## config.mk

```make
export PLATFORM = asap7
export DESIGN_NAME = rf_wb_scheduler
export DESIGN_NICKNAME = d
export VERILOG_FILES = /design/src/rtl/rf_wb_scheduler.sv
export SDC_FILE = /design/constraint.sdc
export NUM_CORES = 1
export LEC_CHECK = 0
export ABC_AREA = 0
export BUFFER_PORTS_ARGS = -buffer_cell BUFx2_ASAP7_75t_R
export CORE_MARGIN = 0.75
export CORE_UTILIZATION = 30
export CORNER = TC
export DETAILED_ROUTE_END_ITERATION = 10
export HOLD_SLACK_MARGIN = 8.0
export PLACE_DENSITY = 0.65
export RECOVER_POWER = 25
export SLEW_MARGIN = 20
export SYNTH_ARGS = -nofsm -noshare
export SYNTH_HDL_FRONTEND = slang
export SYNTH_SLANG_ARGS = --single-unit
```

## constraint.sdc

```tcl
# times in ps, capacitances in fF
create_clock -name clk -period 369 [get_ports clk]
set_input_delay 92.25 -clock clk [delete_from_list [all_inputs] [get_ports clk]]
set_output_delay 92.25 -clock clk [all_outputs]
set_load 10 [all_outputs]
```

## src/rtl/rf_wb_scheduler.sv

```systemverilog
// Register-file write-port arbiter (WB over LU) with LU destination scoreboard and starvation bubble.
// Optional RF_BYPASS_EN adds write-port-to-decode read bypass and relaxes hazard on bypassed LU sources.
module rf_wb_scheduler #(
    parameter int STARVE_MAX = 4,
    parameter int CNT_W      = 4
) (
    input  logic        clk,
    input  logic        rst,
    input  logic        wb_valid,
    input  logic [4:0]  wb_rd,
    input  logic [31:0] wb_wdata,
    input  logic        lu_valid,
    output logic        lu_ready,
    input  logic [4:0]  lu_rd,
    input  logic [31:0] lu_wdata,
    input  logic        iss_valid,
    input  logic [4:0]  iss_rd,
    input  logic [4:0]  dec_rs1,
    input  logic [4:0]  dec_rs2,
    input  logic [4:0]  dec_rd,
    output logic        hazard,
    output logic        pipe_stall,
    output logic        rf_wr,
    output logic [4:0]  rf_rd,
    output logic [31:0] rf_wdata
`ifdef RF_BYPASS_EN
    ,
    input  logic [31:0] rf_rdata1_i,
    input  logic [31:0] rf_rdata2_i,
    output logic [31:0] rdata1,
    output logic [31:0] rdata2
`endif
);

    typedef enum logic [1:0] {IDLE, WAIT, FORCE} state_t;

    localparam logic [CNT_W-1:0] CNT_MAX     = '1;
    localparam logic [CNT_W-1:0] STARVE_LAST = CNT_W'(STARVE_MAX - 1);

    state_t             state_q, state_d;
    logic [CNT_W-1:0]   starveCnt_q, starveCnt_d;
    logic [CNT_W-1:0]   cntInc;
    logic [31:0]        busy_q, busy_d;
    logic               luXfer;

    // WB always wins the port because the pipeline cannot be stalled at writeback.
    always_comb begin
        rf_wr    = 1'b0;
        rf_rd    = '0;
        rf_wdata = '0;
        lu_ready = 1'b0;
        if (!rst) begin
            if (wb_valid) begin
                rf_wr    = 1'b1;
                rf_rd    = wb_rd;
                rf_wdata = wb_wdata;
            end else if (lu_valid) begin
                rf_wr    = 1'b1;
                rf_rd    = lu_rd;
                rf_wdata = lu_wdata;
                lu_ready = 1'b1;
            end
        end
    end

    assign luXfer = lu_valid & lu_ready;

    always_comb begin
        busy_d = busy_q;
        if (luXfer) begin
            busy_d[lu_rd] = 1'b0;
        end
        if (iss_valid && (iss_rd != 5'd0)) begin
            busy_d[iss_rd] = 1'b1;
        end
        busy_d[0] = 1'b0;
    end

    always_comb begin
        state_d     = state_q;
        starveCnt_d = starveCnt_q;
        cntInc      = (starveCnt_q == CNT_MAX) ? starveCnt_q : starveCnt_q + CNT_W'(1);
        case (state_q)
            IDLE: begin
                if (lu_valid && !lu_ready) begin
                    state_d     = WAIT;
                    starveCnt_d = CNT_W'(1);
                end
            end
            WAIT: begin
                if (luXfer) begin
                    state_d     = IDLE;
                    starveCnt_d = '0;
                end else begin
                    starveCnt_d = cntInc;
                    if (starveCnt_q >= STARVE_LAST) begin
                        state_d = FORCE;
                    end
                end
            end
            FORCE: begin
                if (luXfer) begin
                    state_d     = IDLE;
                    starveCnt_d = '0;
                end else begin
                    starveCnt_d = cntInc;
                end
            end
            default: begin
                state_d     = IDLE;
                starveCnt_d = '0;
            end
        endcase
    end

    always_ff @(posedge clk) begin
        if (rst) begin
            state_q     <= IDLE;
            starveCnt_q <= '0;
            busy_q      <= '0;
        end else begin
            state_q     <= state_d;
            starveCnt_q <= starveCnt_d;
            busy_q      <= busy_d;
        end
    end

    assign pipe_stall = (state_q == FORCE) && !rst;

`ifdef RF_BYPASS_EN
    logic byp1, byp2;

    // A source fed straight from this cycle's LU write no longer needs to wait on its busy bit.
    always_comb begin
        byp1   = rf_wr && (rf_rd == dec_rs1) && (dec_rs1 != 5'd0);
        byp2   = rf_wr && (rf_rd == dec_rs2) && (dec_rs2 != 5'd0);
        rdata1 = byp1 ? rf_wdata : rf_rdata1_i;
        rdata2 = byp2 ? rf_wdata : rf_rdata2_i;
        hazard = !rst && ((busy_q[dec_rs1] && !(byp1 && lu_ready)) ||
                          (busy_q[dec_rs2] && !(byp2 && lu_ready)) ||
                          busy_q[dec_rd]);
    end
`else
    assign hazard = !rst && (busy_q[dec_rs1] || busy_q[dec_rs2] || busy_q[dec_rd]);
`endif

`ifndef SYNTHESIS
    assert property (@(posedge clk) disable iff (rst)
        (iss_valid && (iss_rd != 5'd0)) |-> !busy_q[iss_rd]);
    assert property (@(posedge clk) disable iff (rst)
        (lu_valid && !lu_ready) |=> lu_valid);
`endif

endmodule

```

Word level (Yosys, flattened, before mapping)
Index checks and enable logic that the tools add are counted.
{"block": "totals", "ff_bits": 38, "latch_bits": 0, "mem_bits_rw": 0, "rom_bits": 0, "inputBits": 99, "output_inout_bits": 41, "wordCells": 71, "n_memories": 0}
{"block": "op_classes", "add_sub_neg": 1, "n_mul": 0, "n_div": 0, "magnitude_cmp": 8, "eq_ne": 7, "n_shift": 0, "mux": 32, "n_bitwise": 4, "n_reduce_logical": 15}
{"op": "$mux 32", "n": 5}
{"op": "$and 32x32->32", "n": 1}
{"op": "$not 32->32", "n": 1}
{"op": "$or 32x32->32", "n": 1}
{"op": "$lt 5x6->1 const B", "n": 5}
{"op": "$bmux 1 s5", "n": 3}
{"op": "$mux 5", "n": 3}
{"op": "$mux 4", "n": 3}
{"op": "$demux 1 s5", "n": 2}
{"op": "$ge 5x1->1 const B", "n": 2}
{"op": "$mux 1", "n": 10}
{"op": "$mux 2", "n": 4}
{"op": "$pmux 4 s2", "n": 1}
{"op": "$logic_and 1x1->1", "n": 6}
{"op": "$ne 3x3->1 const B", "n": 2}
{"op": "$pmux 2 s3", "n": 1}
{"op": "$reduce_bool 5->1", "n": 1}
{"op": "$add 4x1->4 const B", "n": 1}
{"op": "$eq 4x4->1 const B", "n": 1}
{"op": "$ge 4x2->1 const B", "n": 1}
{"op": "$ne 2x2->1 const B", "n": 2}
{"op": "$reduce_and 3->1", "n": 1}
{"op": "$eq 2x1->1 const B", "n": 1}
{"op": "$eq 2x2->1 const B", "n": 1}
{"op": "other kinds (6)", "n": 8}

Depth between registers and ports, before layout
Gate-level depths: netlist of the first run.
{"block": "depth", "depth_word": 9, "depth_mapped": 8, "ltp_nobuf": 6}

Least setup slack after synthesis of the first run
No wires, ideal clock.
{"block": "synth_timing", "kind": "input to output", "from": "input port rst", "to": "output port rf_rd[0]", "t_arrival_ps": 315.8, "t_required_ps": 276.8, "setup_slack_ps": -39.1, "stages": 6, "path_buffers": 3, "cell_sequence": "BUFx6f -> INVx3 -> AND3x2 -> BUFx2 -> BUFx2 -> AO32x1"}
{"block": "synth_via", "elab_chain_cells": 1}
{"item": "start: declaration", "line_no": "8", "text": "input logic rst,"}
{"item": "$mux 5", "line_no": "52", "text": "if (!rst) begin"}
{"item": "end: declaration", "line_no": "24", "text": "output logic [4:0] rf_rd,"}
No other way between the ends.

Worst setup path in the final report of the first run
{"block": "layout_timing", "from": "input port dec_rs1[0]", "to": "output port hazard"}
{"block": "layout_via", "elab_chain_cells": 5}
{"item": "start: declaration", "line_no": "18", "text": "input logic [4:0] dec_rs1,"}
{"item": "$bmux 1 s5", "line_no": "144", "text": "assign hazard = !rst && (busy_q[dec_rs1] || busy_q[dec_rs2] || busy_q[dec_rd]);"}
{"item": "$mux 1 (not written as such)", "line_no": "144"}
{"item": "$logic_or 1x1->1 (2 in a row)", "line_no": "144"}
{"item": "$logic_and 1x1->1", "line_no": "144"}
{"item": "end: declaration", "line_no": "21", "text": "output logic hazard,"}
No other way between the ends. The select of a mux whose other input is x is not followed.

==> results of run 1 <==
==> sequential cells by signal, indices dropped and copies added (netlist names) <==
| name | count |
|---|---|
| starveCnt_q | 4 |
| busy_q | 31 |
| state_q | 2 |
==> stage by stage <==
step	hold slack, ps	power [mW]	setup slack, ps	std cells	cell area, um2
2_1_floorplan	64.3	0.228	-15.5	456	50.7
3_3_place_gp	65.9	0.261	-70.6	689	62.9
3_5_place_dp	66.8	0.262	-73.2	689	62.9
4_1_cts	67.1	0.334	-42.9	699	64.6
5_1_grt	69.3	0.342	-51.3	701	64.8
6_report	67.4	0.335	-48.0	701	64.8
==> layout make-up <==
cell class	count	area share [%]
Clock buffer	6	1.10
Inverter	58	3.96
Multi-Input combinational cell	328	51.5
Sequential cell	37	16.7
Tap cell	94	4.23
Timing Repair Buffer	178	22.5
==> metal layers <==
layer | global-route usage (%) | routed length, um | vias up
M5 | 1.64 | 44 | 0
M2 | 18.3 | 541 | 2675
M4 | 3.50 | 195 | 54
M1 | - | - | 1961
M7 | 0 | 0 | -
M3 | 16.4 | 663 | 393
M6 | 0 | 0 | 0
==> worst reg2reg max path: stages (launching register included) <==
cell      delay (ps)
DFFHQNx1          82
OA211x2           59
OR3x1             37
OR3x1             31
OA211x2           35
==> power by group <==
group | leakage [nW] | internal [mW] | total, mW | switching, mW
combinational | 50.5 | 0.0593 | 0.137 | 0.0780
clock | 0.904 | 0.0360 | 0.0731 | 0.0371
sequential | 8.19 | 0.121 | 0.124 | 0.00302
total | 59.6 | 0.216 | 0.335 | 0.118
==> cell families (layout without fill, tap and decap cells) <==
logic type / after synthesis / in the layout / synth area share (%)
compound gates: 183 / 183 / 40.1
simple gates: 143 / 143 / 25.8
buf+inv: 91 / 242 / 11.8
flops: 37 / 37 / 21.8
fa+ha+maj: 1 / 1 / 0.265
xor+xnor: 1 / 1 / 0.324
==> repair_timing <==
action,in CTS,in global routing
cloned,2,0
resized for setup,18,0
hold endpoints to repair,0,0
setup buffers,2,2
pin swaps,5,9
setup endpoints to repair,1,1
==> placed cells by master (no fill, tap or decap), types with 2 or more instances in the layout <==
master	instances
DFFHQNx1	36
AOI21x1	23
OA211x2	40
AO21x1	43
AND4x1	2
NAND2x1	58
AND2x4	2
AND2x2	6
AO32x2	19
BUFx2	138
BUFx4	5
OA21x2	33
AOI211x1	2
OR4x1	12
NOR2x1	15
AO32x1	20
AND3x1	26
BUFx3	24
BUFx6f	14
INVx1	57
OR3x1	18
==> worst max path at each step <==
stage                          startpoint  slack, ps     end
floorplan                      dec_rs2[2]        -16  hazard
global placement                dec_rd[0]        -71  hazard
detailed placement              dec_rd[0]        -73  hazard
CTS                            dec_rs1[0]        -43  hazard
global route        busy_q[31]$_SDFF_PP0_        -51  hazard
finish                         dec_rs1[0]        -48  hazard
==> results_dict.tcl, run 1 <==
set metrics [dict create \
    status "finished, violations left" \
    violations "negative setup slack" \
    tns_ps -48.0 \
    critPathKind "primary input to output port" \
    fmax_mhz 2400 \
    synth_area_leaders "DFFHQNx1, NAND2x1, OA211x2" \
    rsz0062_at_grt "true" \
    yosysUniqueCellTypes 29 \
    rr_startpoint "state_q[0]$_SDFFE_PP0P_" \
    htree_levels 2 \
    report.final.slew_viol_count 0 \
    leakagePower_nw 59.6 \
    grt_max_degree 43 \
    clkTransAtPathRegs_ps 20 \
    synth_most_common_cell "NAND2x1" \
    cts_root_buffer "BUFx4" \
    synth_top_area_share_pct 21.8 \
    firstDrtPassIters 6 \
    utilization_pct 39.9 \
    grt-ovfl-total 0 \
    cp.required_ps 277 \
    worst_pin_slew_ps 133 \
    clockBufferDepth 2 \
    port_buffers 139 \
    yosys_most_used_dff "DFFHQNx1" \
    synth_commonest_cells "NAND2x1, INVx1, AO21x1" \
    clk_latency_ps 55 \
    n_antenna_cell 0 \
    timing.final.ws_setup_ps -48.0 \
    die_h_um 14.4 \
    clock_sinks 37 \
    fillers 828 \
    path_buf_inv 3 \
    drive_gt1_share_pct 48.1 \
    cts_hold_buffers 0 \
    worstPathArrival_ps 325 \
    grt_pass1_vias 4842 \
    period_minus_slack_ps 417 \
    place_hpwl_mm 1.18 \
    syn_area_um2 49.5 \
    finalCritPeriodShare_pct 113 \
    whs_path_depth 2 \
    multi_input_area_um2 33.4 \
    core_um2 162 \
    setup_viol 1 \
    synth_top_area_cell "DFFHQNx1" \
    cpMostUsedCell "OA211x2" \
    num_rows 47 \
    syn_inst 456 \
    end_kind "output port" \
    synth_area_per_cell_um2 0.109 \
    cp_max_fo 7 \
    power.density_nw_per_um2 5170 \
    syn_to_final_growth_pct 30.7 \
    route.detailed.drc 0 \
    hp-class "register to register" \
    maxSlewHeadroom_pct 58.5 \
    io_pins 140 \
    ys_seq_area_share_pct 21.8 \
    fin_nets 707 \
    drt-total-wl_mm 1.44 \
    regArea_um2 10.8 \
    min_to "busy_q[8]$_SDFF_PP0_" \
    cp_top_family "compound AO/OA/AOI/OAI gates" \
    r2r_end "starveCnt_q[2]$_SDFFE_PP0P_" \
    die_x_um 14.4 \
    gp_congestion 0.604 \
    crit_slowest_cell "OA211x2" \
    worstRegToRegCells 4 \
    grt_pass1_wl_mm 2.25 \
    numCtsBuffers 5 \
    syn-num-nets 555 \
    start_util_pct 30.5 \
    cts_tree "done" \
    viasPerCell 7.25 \
    ant_nets 0 \
    worstHoldStart "busy_q[8]$_SDFF_PP0_" \
    max_stage_delay_ps 45 \
    synth-async-reset-ratio_pct 0 \
    synth_seq_cells 37 \
    synth_warnings 1 \
    wl_per_cell_um 2.06 \
    drtIter0Drc 166 \
    worstPathCellList "BUFx2, INVx1, OA211x2, OA21x2, OA211x2, OR4x1, OA31x2, BUFx6f" \
    die_area_um2 206 \
    fin_worst_skew_ps 2.58 \
    reg2reg_slack_ps 122 \
    gr-usage-all-layers_pct 8.22 \
    crit_cells 8 \
    cap_violations 0 \
    final-hold-violation-count 0 \
    vias 5083 \
    worstSetupStartpointType "primary input" \
    peakVddDrop_mv 1.49 \
]
(Power assumes the default switching activity.)
==> run 2, diff against run 1 <==
Settings changed: CTS_CLUSTER_DIAMETER set to 50, SKIP_LAST_GASP set to 1.
==> results_dict.tcl, run 2 (synthesis gave the netlist of run 1 again) <==
set metrics [dict create \
    p_total_mw 0.335 \
    n_antenna_cell 0 \
    largest_reg_flops 31 \
    drive_gt1_share_pct 48.0 \
    holdWs_ps 67.5 \
    grt-ovfl-total 0 \
    cp.required_ps 277 \
    tns_ps -47.4 \
    worst_pin_slew_ps 133 \
    die_h_um 14.4 \
    wl_per_cell_um 2.05 \
    maxSlewHeadroom_pct 58.4 \
    cts_hold_buffers 0 \
    htree_levels 2 \
    cap_violations 0 \
    period_minus_slack_ps 416 \
    viasPerCell 7.20 \
    timing.final.ws_setup_ps -47.4 \
    report.final.slew_viol_count 0 \
    gr-usage-all-layers_pct 8.22 \
    clkTransAtPathRegs_ps 21 \
    cts_root_buffer "BUFx4" \
    clk_latency_ps 55 \
    gp_congestion 0.604 \
    fillers 827 \
    status "finished, violations left" \
    firstDrtPassIters 5 \
    peakVddDrop_mv 1.49 \
    numCtsBuffers 5 \
    drt-total-wl_mm 1.44 \
    cp_max_fo 7 \
    regArea_um2 10.8 \
    clock_sinks 37 \
    grt_pass1_wl_mm 2.25 \
    ant_nets 0 \
    setup_viol 1 \
    fin_worst_skew_ps 2.58 \
    layout_commonest_cell "BUFx2" \
    vias 5053 \
    grt_max_degree 43 \
    hp-class "register to register" \
    syn_to_final_growth_pct 30.7 \
    worstSetupStartpointType "primary input" \
    port_buffers 139 \
    top_regs "busy_q (31), starveCnt_q (4), state_q (2)" \
    violations "negative setup slack" \
    rsz0062_at_grt "true" \
    finalCritPeriodShare_pct 113 \
    fmax_mhz 2400 \
    clockBufferDepth 2 \
    multi_input_area_um2 33.3 \
    io_pins 140 \
    num_rows 47 \
    die_x_um 14.4 \
    cts_tree "done" \
    drtIter0Drc 221 \
    final_cell_mix "BUFx2, NAND2x1, INVx1" \
    grt_pass1_vias 4842 \
    power.density_nw_per_um2 5170 \
    die_area_um2 206 \
    final-hold-violation-count 0 \
    critPathKind "primary input to output port" \
    fin_nets 708 \
    regMostFlops "busy_q" \
    core_um2 162 \
    route.detailed.drc 0 \
    place_hpwl_mm 1.18 \
    leakagePower_nw 59.6 \
    worstPathArrival_ps 324 \
    end_kind "output port" \
    pre_cts_ws_ps -73.2 \
    start_util_pct 30.5 \
]
## run 2: layout make-up
| type | count | share of cell area (%) |
|---|---|---|
| multi-input combinational | 328 | 51.4 |
| timing repair buffer | 179 | 22.6 |
| sequential | 37 | 16.7 |
| tap | 94 | 4.23 |
| inverter | 58 | 3.96 |
| clock buffer | 6 | 1.10 |
## run 2: layer usage
metal	wire length (um)	global-route usage [%]
M2	530	18.3
M5	43	1.64
M3	661	16.4
M6	0	0
M7	0	0
M4	202	3.50
## run 2: path summary, 6_finish.rpt
| kind | from | slack [ps] | depth (start not counted) | to |
|---|---|---|---|---|
| worst max register to register | state_q[0]$_SDFFE_PP0P_ | 122 | 4 | starveCnt_q[2]$_SDFFE_PP0P_ |
| worst max-delay path | dec_rs1[0] | -47 | 8 | hazard |
| worst min-delay path | busy_q[8]$_SDFF_PP0_ | 68 | 2 | busy_q[8]$_SDFF_PP0_ |
| worst min register to register | busy_q[8]$_SDFF_PP0_ | 68 | 2 | busy_q[8]$_SDFF_PP0_ |
## run 2: worst max-delay path: stages
cell     delay (ps)
BUFx2            17
INVx1            20
OA211x2          45
OA21x2           24
OA211x2          31
OR4x1            41
OA31x2           27
BUFx6f           24
## run 2: what timing repair did
item                                    CTS  global route
endpoints found under the setup margin    1             1
pin swaps                                 5             9
resized for setup                        16             0
gates cloned                              2             0
setup buffers                             2             3
endpoints found under the hold margin     0             0
## run 2: metrics by stage
step	utilization (%)	cells	area (um2)
after detailed placement	38.8	689	62.9
final	39.9	702	64.8
after CTS	39.7	699	64.5
after global routing	39.9	702	64.8
after floorplan	-	456	50.7
after global placement	38.8	689	62.9
## run 2: report_power, final
group	switching (mW)	internal, mW	leakage, nW
Sequential	0.00300	0.121	8.19
Clock	0.0375	0.0360	0.904
Combinational	0.0779	0.0593	50.5
Total	0.118	0.216	59.6
==> run 3, diff against run 2 <==
Settings changed: REMOVE_ABC_BUFFERS set to 1.
==> results_dict.tcl, run 3 (synthesis gave the netlist of run 1 again) <==
set metrics [dict create \
    cap_violations 0 \
    critPathKind "primary input to output port" \
    route.detailed.drc 0 \
    ant_nets 0 \
    syn_to_final_growth_pct 31.5 \
    power.internal_mw 0.253 \
    largest_reg_flops 31 \
    worstHoldStart "busy_q[6]$_SDFF_PP0_" \
    fmax_mhz 2380 \
    report.final.slew_viol_count 0 \
    clk_latency_ps 56 \
    min_to "busy_q[6]$_SDFF_PP0_" \
    die_x_um 14.4 \
    top_regs "busy_q (31), starveCnt_q (4), state_q (2)" \
    place_hpwl_mm 1.20 \
    viasPerCell 7.05 \
    htree_levels 2 \
    grt-ovfl-total 0 \
    fin_nets 713 \
    clockPowerShare_pct 30.8 \
    pre_cts_ws_ps -62.0 \
    violations "negative setup slack" \
    hp-class "register to register" \
    crit_slowest_cell "OR4x1" \
    leakagePower_nw 59.6 \
    grt_pass1_vias 4707 \
    final_cell_mix "BUFx2, NAND2x1, INVx1" \
    num_rows 47 \
    worst_pin_slew_ps 143 \
    core_um2 162 \
    rr_startpoint "state_q[0]$_SDFFE_PP0P_" \
    rsz0062_at_grt "true" \
    period_minus_slack_ps 420 \
    cts_root_buffer "BUFx4" \
    cp_max_fo 5 \
    timing.final.ws_setup_ps -51.4 \
    gp_congestion 0.618 \
    io_pins 140 \
    firstDrtPassIters 4 \
    r2r_end "starveCnt_q[2]$_SDFFE_PP0P_" \
    clockBufferDepth 2 \
    switching_share_pct 32.6 \
    p_seq_share_pct 33.1 \
    whs_path_depth 2 \
    fin_worst_skew_ps 2.91 \
    worstRegToRegCells 4 \
    max_stage_delay_ps 40 \
    grt_max_degree 43 \
    peakVddDrop_mv 1.60 \
    regMostFlops "busy_q" \
    wl_per_cell_um 2.05 \
    reg2reg_slack_ps 123 \
    maxSlewHeadroom_pct 55.5 \
    holdWs_ps 68.3 \
    clock_sinks 37 \
    start_util_pct 30.5 \
    cts_tree "done" \
    power.density_nw_per_um2 5770 \
    port_buffers 139 \
    drt-total-wl_mm 1.46 \
    switchingPower_mw 0.123 \
    final-hold-violation-count 0 \
    worstPathCellList "BUFx4f, BUFx6f, BUFx4f, BUFx3, NAND2x1, AO32x1, OA211x2, OR4x1, OA31x2, BUFx6f" \
    cp_top_family "buffers and inverters" \
    finalCritPeriodShare_pct 114 \
    drive_gt1_share_pct 45.5 \
    layout_commonest_cell "BUFx2" \
    status "finished, violations left" \
    die_area_um2 206 \
    cp.required_ps 277 \
    numCtsBuffers 5 \
    gr-usage-all-layers_pct 8.31 \
    vias 4999 \
    die_h_um 14.4 \
    end_kind "output port" \
    drtIter0Drc 121 \
    setup_viol 22 \
    clkTransAtPathRegs_ps 23 \
    worstPathArrival_ps 328 \
    share_comb_of_total_power_pct 36.1 \
    worstSetupStartpointType "primary input" \
    grt_pass1_wl_mm 2.26 \
    path_buf_inv 5 \
    n_antenna_cell 0 \
]
-- run 3: changes by cell type in the layout (fill, tap and decap cells not counted), sizes merged --
cell  previous run  this run
BUF            185       192
-- run 3: area by class of cell --
cell class | count | area [um2]
Sequential cell | 37 | 10.8
Tap cell | 94 | 2.74
Inverter | 58 | 2.57
Timing Repair Buffer | 184 | 14.8
Multi-Input combinational cell | 328 | 32.9
Clock buffer | 8 | 1.36
Fill cell | 785 | 97.3
-- run 3: how the worst max path moves through the flow --
stage	start	end	slack, ps	depth (start not counted)
floorplan	rst	rf_rd[0]	-38	3
finish	dec_rs2[0]	hazard	-51	10
detailed placement	dec_rd[0]	hazard	-62	9
CTS	busy_q[19]$_SDFF_PP0_	hazard	-50	8
global placement	dec_rd[0]	hazard	-62	9
global route	busy_q[19]$_SDFF_PP0_	hazard	-57	7
-- run 3: routing by layer --
metal | track usage, % | up-vias | wire length [um] | share of wire [%]
M1 | - | 1975 | - | -
M2 | 18.5 | 2581 | 540 | 37
M3 | 16.3 | 400 | 681 | 47
M4 | 3.31 | 43 | 188 | 13
M5 | 2.34 | 0 | 46 | 3.2
M6 | 0 | 0 | 0 | 0
M7 | 0 | - | 0 | 0
-- run 3: power groups by stage --
stage          clock network, mW  logic [mW]  registers, mW
3_3_place_gp                   0       0.131          0.129
5_1_grt                    0.120       0.140          0.124
4_1_cts                    0.117       0.136          0.124
2_1_floorplan                  0      0.0781          0.129
3_5_place_dp                   0       0.132          0.129
6_report                   0.116       0.136          0.124
-- run 3: what timing repair did --
action	CTS	global route
endpoints found under the setup margin	1	1
hold buffers	0	0
resized for setup	14	1
pin swaps	7	1
setup buffers	4	2
gates cloned	3	0
-- run 3: worst reg2reg max path: cells and delay by family, from the launching register on --
family           cells  stage delay, ps
AO/OA/AOI/OAI        2              95
AND/OR/NAND/NOR      2              67
flip-flops           1              82
-- run 3: stage by stage --
stage | total power [mW] | util [%] | TNS [ps] | instances | cell area (um2)
global placement | 0.261 | 38.7 | -62.4 | 692 | 62.8
global route | 0.385 | 40.1 | -753 | 709 | 65.1
floorplan | 0.207 | - | -1420 | 423 | 46.3
finish | 0.376 | 40.1 | -483 | 709 | 65.1
detailed placement | 0.262 | 38.7 | -62.0 | 692 | 62.8
CTS | 0.376 | 40.0 | -49.6 | 707 | 65.0
